This design was run with a modified .lib file in place of the original IHP SG13G2 PDK's. Gate delays, capacitances and power were changed (see the excerpt below), so these are not the results of the original IHP SG13G2. The PDK's .lef, .gds and wire RC files are unchanged.

## src/rtl/gate_reduce_unit.sv

```systemverilog
// Packet reducer: folds every beat of a packet into one word with OR/AND/XOR/NOR,
// then presents the result and the (saturating) beat count on a valid/ready output.
module gate_reduce_unit #(
    parameter int WIDTH = 8,
    parameter int CNT_W = 8
) (
    input  logic             clk,
    input  logic             rst_n,
    input  logic             in_valid,
    output logic             in_ready,
    input  logic [WIDTH-1:0] in_data,
    input  logic             in_last,
    input  logic [1:0]       in_op,
    output logic             out_valid,
    input  logic             out_ready,
    output logic [WIDTH-1:0] out_data,
    output logic [CNT_W-1:0] out_count,
    output logic             out_sat
);

    typedef enum logic [1:0] {
        IDLE  = 2'b00,
        ACCUM = 2'b01,
        HOLD  = 2'b10
    } state_t;

    localparam logic [CNT_W-1:0] CNT_ONE = CNT_W'(1);

    state_t           state_q;
    logic [WIDTH-1:0] acc_q;
    logic [WIDTH-1:0] acc_d;
    logic [1:0]       op_q;
    logic [CNT_W-1:0] cnt_q;
    logic             sat_q;
    logic             in_ready_q;
    logic             out_valid_q;
    logic             accept;

    assign accept = in_valid && in_ready_q;

    // NOR folds as OR; the inversion is applied only when the result is presented.
    generate
        for (genvar gi = 0; gi < WIDTH; gi++) begin : g_fold
            assign acc_d[gi] = (op_q == 2'b01) ? (acc_q[gi] & in_data[gi]) :
                               (op_q == 2'b10) ? (acc_q[gi] ^ in_data[gi]) :
                                                 (acc_q[gi] | in_data[gi]);
        end
    endgenerate

    always_ff @(posedge clk or negedge rst_n) begin
        if (!rst_n) begin
            state_q     <= IDLE;
            acc_q       <= '0;
            op_q        <= 2'b00;
            cnt_q       <= '0;
            sat_q       <= 1'b0;
            in_ready_q  <= 1'b0;
            out_valid_q <= 1'b0;
        end else begin
            unique case (state_q)
                IDLE: begin
                    in_ready_q <= 1'b1;
                    if (accept) begin
                        acc_q <= in_data;
                        op_q  <= in_op;
                        cnt_q <= CNT_ONE;
                        sat_q <= 1'b0;
                        if (in_last) begin
                            state_q     <= HOLD;
                            in_ready_q  <= 1'b0;
                            out_valid_q <= 1'b1;
                        end else begin
                            state_q <= ACCUM;
                        end
                    end
                end
                ACCUM: begin
                    if (accept) begin
                        acc_q <= acc_d;
                        if (&cnt_q) begin
                            sat_q <= 1'b1;
                        end else begin
                            cnt_q <= cnt_q + CNT_ONE;
                        end
                        if (in_last) begin
                            state_q     <= HOLD;
                            in_ready_q  <= 1'b0;
                            out_valid_q <= 1'b1;
                        end
                    end
                end
                HOLD: begin
                    if (out_ready) begin
                        state_q     <= IDLE;
                        in_ready_q  <= 1'b1;
                        out_valid_q <= 1'b0;
                    end
                end
                default: begin
                    state_q     <= IDLE;
                    in_ready_q  <= 1'b1;
                    out_valid_q <= 1'b0;
                end
            endcase
        end
    end

    // Result fields read as zero whenever no result is being presented.
    assign in_ready  = in_ready_q;
    assign out_valid = out_valid_q;
    assign out_data  = out_valid_q ? ((op_q == 2'b11) ? ~acc_q : acc_q) : '0;
    assign out_count = out_valid_q ? cnt_q : '0;
    assign out_sat   = out_valid_q & sat_q;

endmodule

```

## config.mk

```make
export PLATFORM = ihp-sg13g2
export DESIGN_NAME = gate_reduce_unit
export DESIGN_NICKNAME = d
export VERILOG_FILES = /design/src/rtl/gate_reduce_unit.sv
export SDC_FILE = /design/constraint.sdc
export NUM_CORES = 1
export LEC_CHECK = 0
export ABC_AREA = 1
export BUFFER_PORTS_ARGS = -buffer_cell sg13g2_buf_2
export CAP_MARGIN = 10
export CORE_ASPECT_RATIO = 1.2
export CORE_MARGIN = 18
export CORE_UTILIZATION = 50
export CTS_CLUSTER_SIZE = 5
export DETAILED_ROUTE_END_ITERATION = 8
export LIB_FILES = /design/modified/sg13g2_stdcell_typ_1p20V_25C.lib
export PLACE_DENSITY_LB_ADDON = 0.12
export SLEW_MARGIN = 20
export SYNTH_ARGS = -nofsm -noshare
export SYNTH_HDL_FRONTEND = slang
export SYNTH_SLANG_ARGS = --single-unit
```

## constraint.sdc

```tcl
create_clock -name clk -period 2.05 [get_ports clk]
set_input_delay 0.1025 -clock clk [delete_from_list [all_inputs] [get_ports clk]]
set_output_delay 0.1025 -clock clk [all_outputs]
set_load 0.01 [all_outputs]
```

## ihp-sg13g2_excerpts/config.mk

```make
# Some lines of ihp-sg13g2/config.mk
# A value set with ?= is a default, which the design's own settings replace.
export DONT_USE_CELLS += \
sg13g2_lgcp_1 \
sg13g2_sighold \
sg13g2_slgcp_1 \
sg13g2_dfrbp_2
export MIN_ROUTING_LAYER    ?= Metal2
export MAX_ROUTING_LAYER    ?= Metal5
```

## ihp-sg13g2_excerpts/tech.lef

```lef
# Some lines of ihp-sg13g2/lef/sg13g2_tech.lef
LAYER Metal1
  TYPE ROUTING ;
  DIRECTION HORIZONTAL ;
  PITCH 0.42 ;
  WIDTH 0.16 ;
END Metal1
LAYER Metal2
  TYPE ROUTING ;
  DIRECTION VERTICAL ;
  PITCH 0.48 ;
  WIDTH 0.20 ;
END Metal2
LAYER Metal3
  TYPE ROUTING ;
  DIRECTION HORIZONTAL ;
  PITCH 0.42 ;
  WIDTH 0.20 ;
END Metal3
LAYER Metal4
  TYPE ROUTING ;
  DIRECTION VERTICAL ;
  PITCH 0.48 ;
  WIDTH 0.20 ;
END Metal4
LAYER Metal5
  TYPE ROUTING ;
  DIRECTION HORIZONTAL ;
  PITCH 0.42 ;
  WIDTH 0.20 ;
END Metal5
# Some lines of ihp-sg13g2/lef/sg13g2_stdcell.lef
SITE CoreSite
  CLASS CORE ;
  SIZE 0.48 BY 3.78 ;
END CoreSite
```

## ihp-sg13g2_excerpts/setRC.tcl

```tcl
# Some lines of ihp-sg13g2/setRC.tcl
# Resistance in kohm and capacitance in pF, per um of wire. Final timing uses extracted values instead.
set_layer_rc -layer Metal2 -resistance 2.53519E-03 -capacitance 1.69121E-04
set_layer_rc -layer Metal3 -resistance 1.54329E-03 -capacitance 1.82832E-04
set_layer_rc -layer Metal4 -resistance 6.31424E-04 -capacitance 1.66454E-04
set_layer_rc -layer Metal5 -resistance 6.84051E-04 -capacitance 8.57431E-05
set_wire_rc -signal -resistance 2.07259E-03 -capacitance 1.73072E-04
set_wire_rc -clock -resistance 2.48603E-03 -capacitance 1.44812E-04
```

## ihp-sg13g2_excerpts/modified/cells.lib

```liberty
/* modified .lib: these are not the original PDK's values */
/* Excerpt of the modified library that the flow read. Cells: for some kinds of gate, the type with
   the most instances after synthesis of the first run. It also covers part of the worst setup path
   after synthesis of the first run. Delay tables are given for some arcs of that path, cut to the
   rows and columns near its slews and loads. The other tables are samples, cut to their first index
   points. Everything else is left out. */
/* /design/modified/sg13g2_stdcell_typ_1p20V_25C.lib (modified) */
library (sg13g2_stdcell_typ_1p20V_25C) {
  delay_model : table_lookup;
  capacitive_load_unit (1,pf);
  leakage_power_unit : "1pW";
  time_unit : "1ns";
  voltage_unit : "1V";
  nom_voltage : 1.2;
  power_lut_template (POWER_7x7ds1) {
    variable_1 : input_transition_time;
    variable_2 : total_output_net_capacitance;
  }
  lu_table_template (TIMING_DELAY_7x7ds1) {
    variable_1 : input_net_transition;
    variable_2 : total_output_net_capacitance;
  }
  power_lut_template (passive_POWER_7x1ds1) {
    variable_1 : input_transition_time;
  }
  cell (sg13g2_a21oi_1) {
    area : 9.072;
    cell_leakage_power : 170.571;
    pin (Y) {
      direction : "output";
      function : "!((A1*A2)+B1)";
      internal_power () {
        related_pin : "B1";
        rise_power (POWER_7x7ds1) {
          index_1 ("0.0186, 0.0966");
          index_2 ("0.001, 0.0234, 0.039");
          values ( \
            "0.00143311, 0.00171904, 0.00169266", \
            "0.00139512, 0.00156001, 0.0015907" \
          );
        }
      }
    }
    pin (A1) {
      direction : "input";
      capacitance : 0.00295364;
    }
    pin (A2) {
      direction : "input";
      capacitance : 0.0029885;
    }
    pin (B1) {
      direction : "input";
      capacitance : 0.00282072;
    }
  }
  cell (sg13g2_a21oi_2) {
    area : 14.5152;
    pin (Y) {
      direction : "output";
      function : "!((A1*A2)+B1)";
      timing () {
        related_pin : "A1";
        timing_sense : negative_unate;
        timing_type : combinational;
        cell_rise (TIMING_DELAY_7x7ds1) {
          index_1 ("0.0186, 0.0966");
          index_2 ("0.001, 0.0468, 0.078");
          values ( \
            "0.0516539, 0.216009, 0.325492", \
            "0.0814305, 0.255181, 0.36522" \
          );
        }
      }
    }
    pin (A1) {
      direction : "input";
      capacitance : 0.00569678;
    }
    pin (A2) {
      direction : "input";
      capacitance : 0.00595867;
    }
    pin (B1) {
      direction : "input";
      capacitance : 0.00552731;
    }
  }
  cell (sg13g2_buf_1) {
    area : 7.2576;
    cell_leakage_power : 93.7694;
    pin (X) {
      direction : "output";
      function : "A";
      timing () {
        related_pin : "A";
        timing_sense : positive_unate;
        timing_type : combinational;
        cell_rise (TIMING_DELAY_7x7ds1) {
          index_1 ("0.0186, 0.0966, 0.174");
          index_2 ("0.001, 0.0234");
          values ( \
            "0.054174, 0.125693", \
            "0.090442, 0.162659", \
            "0.113129, 0.186149" \
          );
        }
      }
    }
    pin (A) {
      direction : "input";
      capacitance : 0.00210495;
    }
  }
  cell (sg13g2_dfrbpq_1) {
    area : 48.9888;
    cell_leakage_power : 622.83;
    pin (Q) {
      direction : "output";
      function : "IQ";
      timing () {
        related_pin : "CLK";
        timing_sense : non_unate;
        timing_type : rising_edge;
        cell_rise (TIMING_DELAY_7x7ds1) {
          index_1 ("0.0186, 0.0966");
          index_2 ("0.001, 0.0234");
          values ( \
            "0.228216, 0.323472", \
            "0.283069, 0.379165" \
          );
        }
      }
    }
    pin (CLK) {
      direction : "input";
      capacitance : 0.0034621;
      internal_power () {
        rise_power (passive_POWER_7x1ds1) {
          index_1 ("0.0186, 0.0966");
          values ( \
            "0.00574434, 0.00554346" \
          );
        }
      }
    }
    pin (D) {
      direction : "input";
      capacitance : 0.00177452;
    }
    pin (RESET_B) {
      direction : "input";
      capacitance : 0.00635832;
    }
    ff (IQ,IQN) {
      clear : "RESET_B'";
      clocked_on : "CLK";
      next_state : "D";
    }
  }
  cell (sg13g2_inv_1) {
    area : 5.4432;
    cell_leakage_power : 90.0946;
    pin (Y) {
      direction : "output";
      function : "!(A)";
      timing () {
        related_pin : "A";
        timing_sense : negative_unate;
        timing_type : combinational;
        cell_rise (TIMING_DELAY_7x7ds1) {
          index_1 ("0.0186, 0.0966, 0.174");
          index_2 ("0.001, 0.0234, 0.039");
          values ( \
            "0.0232381, 0.0959335, 0.144795", \
            "0.0450117, 0.143938, 0.194746", \
            "0.055889, 0.181964, 0.238698" \
          );
        }
      }
    }
    pin (A) {
      direction : "input";
      capacitance : 0.00372769;
    }
  }
  cell (sg13g2_mux2_1) {
    area : 18.144;
    cell_leakage_power : 339.948;
    pin (X) {
      direction : "output";
      function : "(!S*A0)+(S*A1)";
      timing () {
        related_pin : "A0";
        timing_sense : positive_unate;
        timing_type : combinational;
        cell_rise (TIMING_DELAY_7x7ds1) {
          index_1 ("0.0186, 0.0966");
          index_2 ("0.001, 0.0234, 0.039");
          values ( \
            "0.0909821, 0.172309, 0.223429", \
            "0.13188, 0.213591, 0.264821" \
          );
        }
      }
    }
    pin (A0) {
      direction : "input";
      capacitance : 0.00375374;
    }
    pin (A1) {
      direction : "input";
      capacitance : 0.00389422;
    }
    pin (S) {
      direction : "input";
      capacitance : 0.00681792;
    }
  }
  cell (sg13g2_nand2_1) {
    area : 7.2576;
    cell_leakage_power : 82.8705;
    pin (Y) {
      direction : "output";
      function : "!(A*B)";
    }
    pin (A) {
      direction : "input";
      capacitance : 0.00294365;
    }
    pin (B) {
      direction : "input";
      capacitance : 0.00303768;
    }
  }
  cell (sg13g2_nand2_2) {
    area : 10.8864;
    pin (Y) {
      direction : "output";
      function : "!(A*B)";
      timing () {
        related_pin : "B";
        timing_sense : negative_unate;
        timing_type : combinational;
        cell_fall (TIMING_DELAY_7x7ds1) {
          index_1 ("0.0186, 0.0966, 0.174");
          index_2 ("0.001, 0.0468");
          values ( \
            "0.0553407, 0.219755", \
            "0.0946366, 0.280752", \
            "0.116698, 0.33281" \
          );
        }
      }
    }
    pin (A) {
      direction : "input";
      capacitance : 0.00570345;
    }
    pin (B) {
      direction : "input";
      capacitance : 0.00582739;
    }
  }
  cell (sg13g2_nand3_1) {
    area : 9.072;
    pin (Y) {
      direction : "output";
      function : "!(A*B*C)";
      timing () {
        related_pin : "A";
        timing_sense : negative_unate;
        timing_type : combinational;
        cell_fall (TIMING_DELAY_7x7ds1) {
          index_1 ("0.174, 0.3294, 0.6408");
          index_2 ("0.001, 0.0234");
          values ( \
            "0.141295, 0.416343", \
            "0.178441, 0.513492", \
            "0.232399, 0.662787" \
          );
        }
      }
    }
    pin (A) {
      direction : "input";
      capacitance : 0.00293737;
    }
    pin (B) {
      direction : "input";
      capacitance : 0.00306968;
    }
    pin (C) {
      direction : "input";
      capacitance : 0.00303875;
    }
  }
  cell (sg13g2_nor2_1) {
    area : 7.2576;
    cell_leakage_power : 150.092;
    pin (Y) {
      direction : "output";
      function : "!(A+B)";
    }
    pin (A) {
      direction : "input";
      capacitance : 0.0040441;
    }
    pin (B) {
      direction : "input";
      capacitance : 0.00388235;
    }
  }
  cell (sg13g2_nor2_2) {
    area : 10.8864;
    pin (Y) {
      direction : "output";
      function : "!(A+B)";
      timing () {
        related_pin : "B";
        timing_sense : negative_unate;
        timing_type : combinational;
        cell_rise (TIMING_DELAY_7x7ds1) {
          index_1 ("0.0966, 0.174, 0.3294, 0.6408");
          index_2 ("0.001, 0.0234");
          values ( \
            "0.0794407, 0.205193", \
            "0.0957048, 0.248884", \
            "0.11826, 0.315695", \
            "0.147874, 0.410441" \
          );
        }
      }
    }
    pin (A) {
      direction : "input";
      capacitance : 0.00771842;
    }
    pin (B) {
      direction : "input";
      capacitance : 0.00745375;
    }
  }
  cell (sg13g2_o21ai_1) {
    area : 9.072;
    cell_leakage_power : 129.173;
    pin (Y) {
      direction : "output";
      function : "!((A1+A2)*B1)";
      timing () {
        related_pin : "A1";
        timing_sense : negative_unate;
        timing_type : combinational;
        cell_rise (TIMING_DELAY_7x7ds1) {
          index_1 ("0.0186, 0.0966, 0.174");
          index_2 ("0.001, 0.0234");
          values ( \
            "0.0768677, 0.257171", \
            "0.109651, 0.294437", \
            "0.130967, 0.32633" \
          );
        }
      }
      internal_power () {
        related_pin : "B1";
        rise_power (POWER_7x7ds1) {
          index_1 ("0.0186, 0.0966");
          index_2 ("0.001, 0.0234, 0.039");
          values ( \
            "0.00134639, 0.00175468, 0.00174862", \
            "0.00122446, 0.00156704, 0.00159802" \
          );
        }
      }
    }
    pin (A1) {
      direction : "input";
      capacitance : 0.00384357;
    }
    pin (A2) {
      direction : "input";
      capacitance : 0.00380828;
    }
    pin (B1) {
      direction : "input";
      capacitance : 0.00365898;
    }
  }
  cell (sg13g2_xnor2_1) {
    area : 14.5152;
    cell_leakage_power : 331.104;
    pin (Y) {
      direction : "output";
      function : "!(A^B)";
      timing () {
        related_pin : "A";
        timing_sense : non_unate;
        timing_type : combinational;
        cell_rise (TIMING_DELAY_7x7ds1) {
          index_1 ("0.0186, 0.0966");
          index_2 ("0.001, 0.0234");
          values ( \
            "0.0571159, 0.195736", \
            "0.0860347, 0.229512" \
          );
        }
      }
    }
    pin (A) {
      direction : "input";
      capacitance : 0.00500339;
    }
    pin (B) {
      direction : "input";
      capacitance : 0.0045286;
    }
  }
}
```

The following results are with the modified .lib, not the original.
After elaboration in Yosys (flattened, before gate mapping)
Index checks and enable logic that the tools add are counted.
{ "classes": {"n_reduce_logical": 12, "eq_ne": 13, "bitwise": 26, "muxes": 46, "addsub": 1} }
{ "op_table": {"columns": ["cell", "count"], "rows": [
  ["8-bit 2-to-1 mux", 8],
  ["8-bit case mux with 2 select lines", 2],
  ["1-bit 2-to-1 mux", 27],
  ["2-bit != test (second input constant)", 6],
  ["4-bit AND reduction", 3],
  ["2-bit 2-to-1 mux", 5],
  ["1-bit AND", 9],
  ["3-bit AND reduction", 3],
  ["8-bit by 1-bit adder with 8-bit output (second input constant)", 1],
  ["8-bit NOT", 1],
  ["1-bit bitwise OR", 8],
  ["8-bit AND reduction", 1],
  ["1-bit XOR", 8],
  ["2-bit equality test (second input constant)", 3],
  ["2-bit case mux with 3 select lines", 1],
  ["2-bit by 1-bit equality test with 1-bit output (second input constant)", 2],
  ["2-bit by 1-bit != test with 1-bit output (second input constant)", 2],
  ["1-bit case mux with 2 select lines", 2],
  ["1-bit case mux with 3 select lines", 1],
  ["2-bit logical NOT", 1],
  ["2-bit AND reduction", 1],
  ["2-bit nonzero test", 1],
  ["2-bit OR reduction", 1],
  ["1-bit logical AND", 1]
]} }
{ "totals": {"elab_cells": 105, "output_inout_bits": 19, "inputBits": 15, "regBits": 23} }

Longest topological paths before layout
Gate-level depths: netlist of the first run.
{ "logic_depth": {"word_depth": 5, "depth_mapped": 7, "mapped_depth_nobuf": 7} }

Worst setup path before layout of the first run
OpenSTA, ideal clock, no wires.
{ "synth_path": {"path_kind": "flip-flop to flip-flop", "from": "register cnt_q[0]", "to": "register cnt_q[2]", "setup_ns": 0.192, "t_required_ns": 1.858, "n_path_buf": 0, "synth_period_minus_slack_ns": 1.857, "path_slack_ns": 0.193, "t_arrival_ns": 1.665, "path_stages_with_launch": 8, "path_cell_list": "dfrbpq_1 -> nand2_2 -> nor3_2 -> nand3_1 -> nor2_2 -> nand2_2 -> a21oi_2 -> a21oi_1"} }
{ "synth_between": {"elab_chain_len": 4, "word_cells_on_any_way": 7, "cone_classes": "1 x add/sub; 1 x eq/ne; 3 x mux; 2 x reduce/logical"} }
{ "synth_rtl": {"columns": ["element", "line_no", "source"], "rows": [
  ["from (decl)", "33", "logic [CNT_W-1:0] cnt_q;"],
  ["from (signal assigned)", "83", "cnt_q <= cnt_q + CNT_ONE;"],
  ["8-bit by 1-bit adder with 8-bit output", "83", null],
  ["8-bit 2-to-1 mux", "80", "if (&cnt_q) begin"],
  ["8-bit 2-to-1 mux", "78", "if (accept) begin"],
  ["8-bit case mux with 2 select lines", "60", "unique case (state_q)"]
]} }
Several ways; a longest one is shown, not always the timed one. The select of a mux whose other input is x is not followed.
A chain may end at the register's enable or synchronous reset.

Worst setup path after layout of the first run
{ "layout_path": {"from": "register cnt_q[0]", "to": "register cnt_q[4]"} }
Same word-level chain as after synthesis.

Cells and area after synthesis of the first run, for the excerpt's cell types
{ "synth_cells_by_type": {"columns": ["lib_cell", "count", "area_um2"], "rows": [
  ["a21oi_1", 46, 417.3],
  ["inv_1", 39, 212.3],
  ["o21ai_1", 28, 254.0],
  ["dfrbpq_1", 23, 1126.7],
  ["nand2_1", 20, 145.2],
  ["nor2_1", 12, 87.1],
  ["nand3_1", 8, 72.6],
  ["buf_1", 5, 36.3],
  ["nor2_2", 3, 32.7],
  ["nand2_2", 2, 21.8],
  ["mux2_1", 1, 18.1],
  ["a21oi_2", 1, 14.5],
  ["xnor2_1", 1, 14.5],
  ["other types (8)", 19, 201.4],
  ["total", 208, 2654.4]
]} }

Slew, load and delay along the worst setup path after synthesis of the first run
OpenSTA, ideal clock, no wires.
{ "synth_launch": {"path_kind": "flip-flop to flip-flop", "launch_clock_arrival_ns": 0.0000} }
{ "synth_arcs": {"columns": ["lib_cell", "arc", "edge_in_out", "input_slew_ns", "fanout", "output_load_pF", "arc_delay_ns", "t_out_ns"], "rows": [
  ["dfrbpq_1", "CLK -> Q", "rise -> rise", 0.0000, 4, 0.0162, 0.2796, 0.2796],
  ["nand2_2", "B -> Y", "rise -> fall", 0.1101, 5, 0.0204, 0.1796, 0.4592],
  ["nor3_2", "C -> Y", "fall -> rise", 0.1346, 5, 0.0170, 0.2370, 0.6963],
  ["nand3_1", "A -> Y", "rise -> fall", 0.2375, 3, 0.0147, 0.3393, 1.0355],
  ["nor2_2", "B -> Y", "fall -> rise", 0.2862, 4, 0.0157, 0.2336, 1.2692],
  ["nand2_2", "A -> Y", "rise -> fall", 0.1970, 1, 0.0058, 0.1296, 1.3987],
  ["a21oi_2", "A1 -> Y", "fall -> rise", 0.0964, 7, 0.0212, 0.1581, 1.5568],
  ["a21oi_1", "A2 -> Y", "rise -> fall", 0.1500, 1, 0.0018, 0.1083, 1.6652]
]} }
{ "synth_path_end": {"t_arrival_ns": 1.6652, "t_required_ns": 1.8583, "path_slack_ns": 0.1931} }

The following results are with the modified .lib, not the original.
==> metrics.txt, run 1 <==
top cells by count, synth a21oi_1 (46), inv_1 (39), o21ai_1 (28), dfrbpq_1 (23), nand2_1 (20); DR iter-0 viols 105; dpl cells between 200 and 300; max cap viols 0; largest net degree at the start of global routing 9; Worst Max-Slew Pin Slew 355.7 ps; register area share after synthesis 0.4245; H-tree depth 2; max-fanout violation count 0; Final ANT Viol Nets 0; Worst Hold Path EP acc_q[0]; Fin Setup TNS 0 ps; TritonCTS clock tree built; area leader, netlist dfrbpq_1; post-placement cell area 3017 um2; final setup fails 0; top-area cell type share of the netlist area 0.4245; first-pass GRT wire length 8582 um; Final Cell Area 3123 um2; reg2reg setup slack 150 ps; ANT cells 0; Layout Nets 277; Critical Path RT 2070 ps; post-synthesis cell area between 2000 and 3000 um2; count leader, synth a21oi_1; Hold Crit Depth 3; Die W 102.5 um; part of the cycle the worst path needs 0.9277; DR pass1 iterations 4; status finished, final reports clean; Syn Area/Cell roughly 13 um2; Post-Syn Nets 223; share of cells above drive strength 1 0.1801; vias in the first global route roughly 1500; Die H ~120 um; die area 11870 um2; vias per inst 5.579; worst hold path startpoint in_data[0]; Root Driver buf_4; Ports 34; Num CTS Buffers 5; worst min path class in2reg; Total Routed Length 5274 um; crit end category flip-flop; Slew Limit Headroom 0.8581; Cell variety after synth 21; register bit count reported by yosys 23; antenna violations before repair 0; # clock sinks 23; worst path bufs/invs 1; Top FF cell, synth dfrbpq_1; total track usage 0.06376; # DRC 0; R2R Path Start cnt_q[0]; area grow syn2layout 17.63%; GR Overflow Total 0; worst r2r path cells 8; leakage power ~0.19 uW; CP startpoint kind flip-flop; RSZ-0062 raised after global routing no; Max VDD drop around 3.9 mV; vias between 1000 and 1500; Data arrival, critical path 1930 ps; highest clock rate 525.8 MHz; tap cells 0; max-slew violation count 0; HPWL after DPL 4129 um; clock tree buffer depth 2; crit-path most repeated cell nand2_2; CP max stage cell dfrbpq_1; WHS 110.0 ps; Worst-path clk slew 50 ps; Initial Utilization 0.5301; count of non-filler cells in the finished layout ~260; power per cell area 480.2 nW/um2; delay-heaviest family, CP simple AND/OR/NAND/NOR gates; CP Max Fanout 7; Tmin final 1902 ps; Final Power 1499 uW; PortBufs 33; slowest cell delay on critical path roughly 330 ps; Syn. warnings 1; placer congestion estimate approximately 0.49; row cnt 20; Worst Skew roughly 4.4 ps; cells after synthesis 208; WL/cell 20.21 um; Skew-Pair Late Insertion Delay approximately 210 ps; Hold Buf Count CTS 0; Setup Crit Path Kind reg2reg; top cells by area, synth dfrbpq_1 (42%), a21oi_1 (16%), o21ai_1 (9.6%); Core Footprint 5008 um2; Hold Fails Final Rpt 0; CP Cell Sequence nand2_2 > nor3_2 > nand3_1 > buf_2 > nor2_2 > nand2_2 > a21oi_2 > a21oi_1; R2R Path End cnt_q[4]
per-stage QoR:
step,utilization,setup slack (ps)
after floorplan,-,193.1
after global routing,0.6236,16.12
after global placement,0.6025,176.3
final,0.6236,148.2
after detailed placement,0.6025,154.4
after CTS,0.6181,130.6
routing by layer:
layer	global-route usage	vias to the layer above	wire (um)
Metal5	0	-	0
Metal4	0	0	97
Metal3	0.09656	20	2178
Metal2	0.1676	631	2999
Metal1	-	805	-
layout by cell type, fill, tap and decap left out:
cell type	count
a21oi_1	46
nor2b_1	1
nor3_1	1
nor2_2	4
inv_1	40
buf_4	5
o21ai_1	28
mux2_1	1
nand2_1	20
nand4_1	1
nor2_1	11
a21o_1	1
a21oi_2	1
xnor2_1	1
nand2b_1	12
buf_2	34
nand2_2	2
nand3_1	8
buf_1	19
nor3_2	1
dfrbpq_1	23
a22oi_1	1
how the worst max path moves through the flow:
stage | slack (ps) | depth (start not counted) | end | from
6_report | 150 | 8 | cnt_q[4] | cnt_q[0]
5_1_grt | 20 | 8 | cnt_q[0] | cnt_q[0]
4_1_cts | 130 | 7 | cnt_q[4] | cnt_q[0]
3_5_place_dp | 150 | 7 | cnt_q[0] | cnt_q[0]
3_3_place_gp | 180 | 7 | cnt_q[4] | cnt_q[0]
2_1_floorplan | 190 | 7 | cnt_q[2] | cnt_q[0]
worst reg2reg max path: stages, from the launching register on:
cell	delay, ps
dfrbpq_1	330
nand2_2	210
nor3_2	260
nand3_1	220
buf_2	130
nor2_2	100
nand2_2	100
a21oi_2	210
a21oi_1	150
what timing repair did:
item,CTS,global route
hold endpoints to repair,0,0
setup buffers,0,3
setup endpoints to repair,0,13
gates resized for setup,0,1
power breakdown:
group / switching (uW) / total, uW / internal [uW]
Sequential: 101 / 554 / 453
Clock: 110 / 176 / 66.1
Combinational: 536 / 769 / 233
Total: 747 / 1500 / 752
layout make-up:
cell class | instances | area [um2]
fill | 288 | 1885
timing repair buffer | 53 | 446.3
inverter | 39 | 212.3
clock buffer | 5 | 72.58
sequential | 23 | 1127
multi-input combinational | 140 | 1259
clock inverter | 1 | 5.443
state kept, by name (all words and copies together), names as in the netlist:
| register | flops |
|---|---|
| cnt_q | 8 |
| acc_q | 8 |
| state_q | 2 |
| in_ready | 1 |
| out_valid | 1 |
| op_q | 2 |
| sat_q | 1 |
cell families after synthesis:
| logic type | Yosys count | synth area share |
|---|---|---|
| buffers and inverters | 45 | 0.1025 |
| and+or+nand+nor | 61 | 0.1934 |
| AOI/OAI and AO/OA | 77 | 0.2672 |
| DFF | 23 | 0.4245 |
| muxes | 1 | 0.006835 |
| xor gates and xnor gates | 1 | 0.005468 |
No activity file was read; power rests on OpenSTA's default activity.
==> inputs of run 2 (changes only) <==
CORE_MARGIN = 22   (was 18)
The following results are with the modified .lib, not the original.
==> metrics.txt, run 2 (synthesized netlist as in run 1, its figures left out) <==
Die H about 120 um; Setup Crit Path Kind reg2reg; crit end category flip-flop; # DRC 0; highest clock rate 534.8 MHz; slowest cell delay on critical path 350 ps; crit-path most repeated cell nand2_2; Worst Skew 2.813 ps; vias 1468; share of cells above drive strength 1 0.1724; Total Routed Length roughly 5300 um; max-fanout violation count 0; HPWL after DPL 4207 um; placer congestion estimate 0.5151; max-slew violation count 0; Fin Setup TNS 0 ps; part of the cycle the worst path needs 0.9121; ANT cells 0; Data arrival, critical path approximately 1900 ps; row cnt 20; # resized after CTS 0; Metal3 WL 2161 um; Skew-Pair Late Insertion Delay about 210 ps; first-pass GRT wire length about 8600 um; Layout Nets 277; Final ANT Viol Nets 0; Ports 34; die area 13680 um2; clock tree buffer depth 2; most frequent cells in the layout a21oi_1 (46), inv_1 (40), buf_2 (33); RSZ-0062 raised after global routing no; Tmin final around 1900 ps; Largest regs acc_q (8), cnt_q (8); GR Overflow Total 0; Initial Utilization 0.5301; CP Cell Sequence nand2_2 > nor3_2 > nand3_1 > nor2_2 > nand2_2 > a21oi_2 > a21oi_1; max cap viols 0; H-tree depth 2; Hold Buf Count CTS 0; delay-heaviest family, CP simple AND/OR/NAND/NOR gates; Critical Path RT 2080 ps; worst min path class in2reg; area grow syn2layout 17.43%; vias per inst 5.625; CP Max Fanout 7; Worst-path clk slew 50 ps; # clock sinks 23; Slew Limit Headroom 0.7861; status finished, final reports clean; Root Driver buf_4; DP Worst Slack 166.8 ps; Hold Fails Final Rpt 0; final setup fails 0; vias in the first global route 1427; Worst Max-Slew Pin Slew 536.5 ps; worst path bufs/invs 0; WL Metal4 43 um; total track usage 0.05534; DR pass1 iterations 4; power per cell area 480.2 nW/um2; WL/cell 20.36 um; leakage power around 0.20 uW; tap cells 0; Num CTS Buffers 5; TritonCTS clock tree built; PortBufs 33; CP max stage cell dfrbpq_1; Final WS setup 180.3 ps; most common cell after layout, fill and taps aside a21oi_1; Core Footprint 5008 um2; Metal2 wire length 3108 um; DR iter-0 viols 61; antenna violations before repair 0; largest net degree at the start of global routing 9; fill count 275; Die W 110.5 um; CP startpoint kind flip-flop; Max VDD drop approximately 4.8 mV
[run 2: repair_timing]
item,CTS,global route
hold endpoints to repair,0,0
endpoints found under the setup margin,0,8
setup buffers,0,2
[run 2: final cells by class]
| type | instances | area [um2] | area share |
|---|---|---|---|
| inverter | 39 | 212.3 | 0.06810 |
| clock buffer | 5 | 72.58 | 0.02328 |
| sequential | 23 | 1127 | 0.3615 |
| clock inverter | 1 | 5.443 | 0.001746 |
| timing repair buffer | 53 | 444.5 | 0.1426 |
| multi-input combinational | 140 | 1256 | 0.4028 |
[run 2: worst paths after layout]
| path | from | to | slack (ps) | cells after the start |
|---|---|---|---|---|
| min in group asynchronous | rst_n | cnt_q[6] | 220 | 1 |
| hold reg to reg | sat_q | sat_q | 440 | 2 |
| setup / recovery | cnt_q[0] | cnt_q[0] | 180 | 7 |
| hold / removal | in_last | in_ready | 100 | 2 |
| max in group asynchronous | rst_n | acc_q[6] | 1320 | 3 |
| setup reg to reg | cnt_q[0] | cnt_q[0] | 180 | 7 |
[run 2: stage by stage]
stage | utilization | instance area, um2 | hold slack, ps | power (uW) | std cells
6_report | 0.6225 | 3117 | 99.47 | 1497 | 261
5_1_grt | 0.6225 | 3117 | 97.06 | 1655 | 261
4_1_cts | 0.6196 | 3103 | 94.69 | 1514 | 259
3_5_place_dp | 0.6040 | 3025 | 329.9 | 1335 | 253
3_3_place_gp | 0.6040 | 3025 | 329.1 | 1323 | 253
2_1_floorplan | - | 2654 | 214.1 | 1053 | 208
[run 2: report_power, final]
group,switching (uW),internal [uW]
Sequential,100,453
Clock,107,66.0
Combinational,538,233
[run 2: metal layers]
| metal | up-vias | GRT usage | part of all wire |
|---|---|---|---|
| Metal2 | 653 | 0.1484 | 0.58 |
| Metal1 | 801 | - | - |
| Metal4 | 0 | 0 | 0.0081 |
| Metal5 | - | 0 | 0 |
| Metal3 | 14 | 0.08126 | 0.41 |
==> inputs of run 3 (changes only) <==
PLACE_DENSITY = 0.79   (was default)
PLACE_DENSITY_LB_ADDON = default   (was 0.12)
The following results are with the modified .lib, not the original.
==> metrics.txt, run 3 (synthesized netlist as in run 1, its figures left out) <==
most common cell after layout, fill and taps aside a21oi_1; Final ANT Viol Nets 0; Die H 123.8 um; Ports 34; GR Overflow Total 0; crit end category flip-flop; row cnt 20; first-pass GRT wire length 8769 um; Metal4 Use GR 0; power per cell area slightly below 500 nW/um2; Root Driver buf_4; TritonCTS clock tree built; # resized after CTS 0; part of the cycle the worst path needs 0.9268; most frequent cells in the layout a21oi_1 (46), inv_1 (40), buf_2 (33); Fin Setup TNS 0 ps; Core Footprint 5008 um2; Tmin final 1900 ps; Metal2 wire length 3140 um; leakage power 0.1909 uW; Worst-path clk slew about 60 ps; H-tree depth 2; Max VDD drop approximately 4.4 mV; largest net degree at the start of global routing 9; placer congestion estimate 0.5164; Final Cell Area 3146 um2; vias 1536; ANT cells 0; Layout Nets 281; worst min path class in2reg; antenna violations before repair 0; clock tree buffer depth 2; DR iter-0 viols 82; Hold Fails Final Rpt 0; max-fanout violation count 0; Total Routed Length around 5500 um; final setup fails 0; Largest regs acc_q (8), cnt_q (8); max-slew violation count 0; max cap viols 0; WL/cell 20.79 um; Slew Limit Headroom 0.8600; vias in the first global route 1476; Die W roughly 110 um; Metal2 Use GR 0.1533; WL Metal4 112 um; Critical Path RT 2080 ps; tap cells 0; Worst Skew 5.363 ps; total track usage 0.05662; post-placement cell area 3025 um2; Initial Utilization 0.5301; busiest grt layer Metal2; PortBufs 33; # DRC 0; # clock sinks 23; area grow syn2layout 18.52%; DR pass1 iterations 4; Num CTS Buffers 5; CP Max Fanout 7; Skew-Pair Late Insertion Delay ~220 ps; Metal3 WL around 2300 um; CP startpoint kind flip-flop; Worst Max-Slew Pin Slew 350.9 ps; routing usage on Metal3 0.08204; status finished, final reports clean; share of cells above drive strength 1 0.1698; Data arrival, critical path 1930 ps; highest clock rate 526.3 MHz; die area 13680 um2; vias per inst roughly 5.8; Setup Crit Path Kind reg2reg; HPWL after DPL about 4300 um
[run 3: through the flow]
step / setup WS (ps) / std cells / total power, uW / hold slack (ps) / util
final: 150.1 / 265 / 1526 / 96.85 / 0.6283
after global routing: -21.70 / 265 / 1677 / 82.51 / 0.6283
after CTS: 111.2 / 259 / 1526 / 84.61 / 0.6196
after detailed placement: 164.0 / 253 / 1338 / 324.8 / 0.6040
after global placement: 185.1 / 253 / 1318 / 321.8 / 0.6040
after floorplan: 193.1 / 208 / 1053 / 214.1 / -
[run 3: final cells by class]
type                       instances  area, um2
timing repair buffer              57      473.6
inverter                          39      212.3
multi-input combinational        140       1256
fill                             283       1862
clock inverter                     1      5.443
sequential                        23       1127
clock buffer                       5      72.58
[run 3: final timing paths]
path	start	to	slack, ps	cells past startpoint
min in group asynchronous	rst_n	cnt_q[1]	110	1
setup reg to reg	cnt_q[0]	cnt_q[0]	150	7
max in group asynchronous	rst_n	acc_q[4]	1510	2
hold / removal	in_last	in_ready	100	2
setup / recovery	cnt_q[0]	cnt_q[0]	150	7
hold reg to reg	sat_q	sat_q	450	2
[run 3: what timing repair did]
item,in CTS,in global routing
hold buffers,0,0
hold endpoints to repair,0,0
setup buffers,0,6
setup endpoints to repair,0,7
[run 3: per-layer routing]
layer	share of wire	vias up
Metal3	0.41	28
Metal5	0	-
Metal4	0.020	0
Metal2	0.57	694
Metal1	-	814
[run 3: power by group]
| group | internal [uW] | total (uW) | switching, uW |
|---|---|---|---|
| sequential | 452 | 560 | 108 |
| clock | 66.2 | 184 | 117 |
| combinational | 239 | 782 | 542 |
| total | 758 | 1530 | 767 |
[run 3: critical path, cell delays in order (launching register included)]
cell      delay (ps)
dfrbpq_1         330
nand2_2          190
nor3_2           210
nand3_1          270
nor2_2           230
nand2_2          130
a21oi_2          220
a21oi_1          140
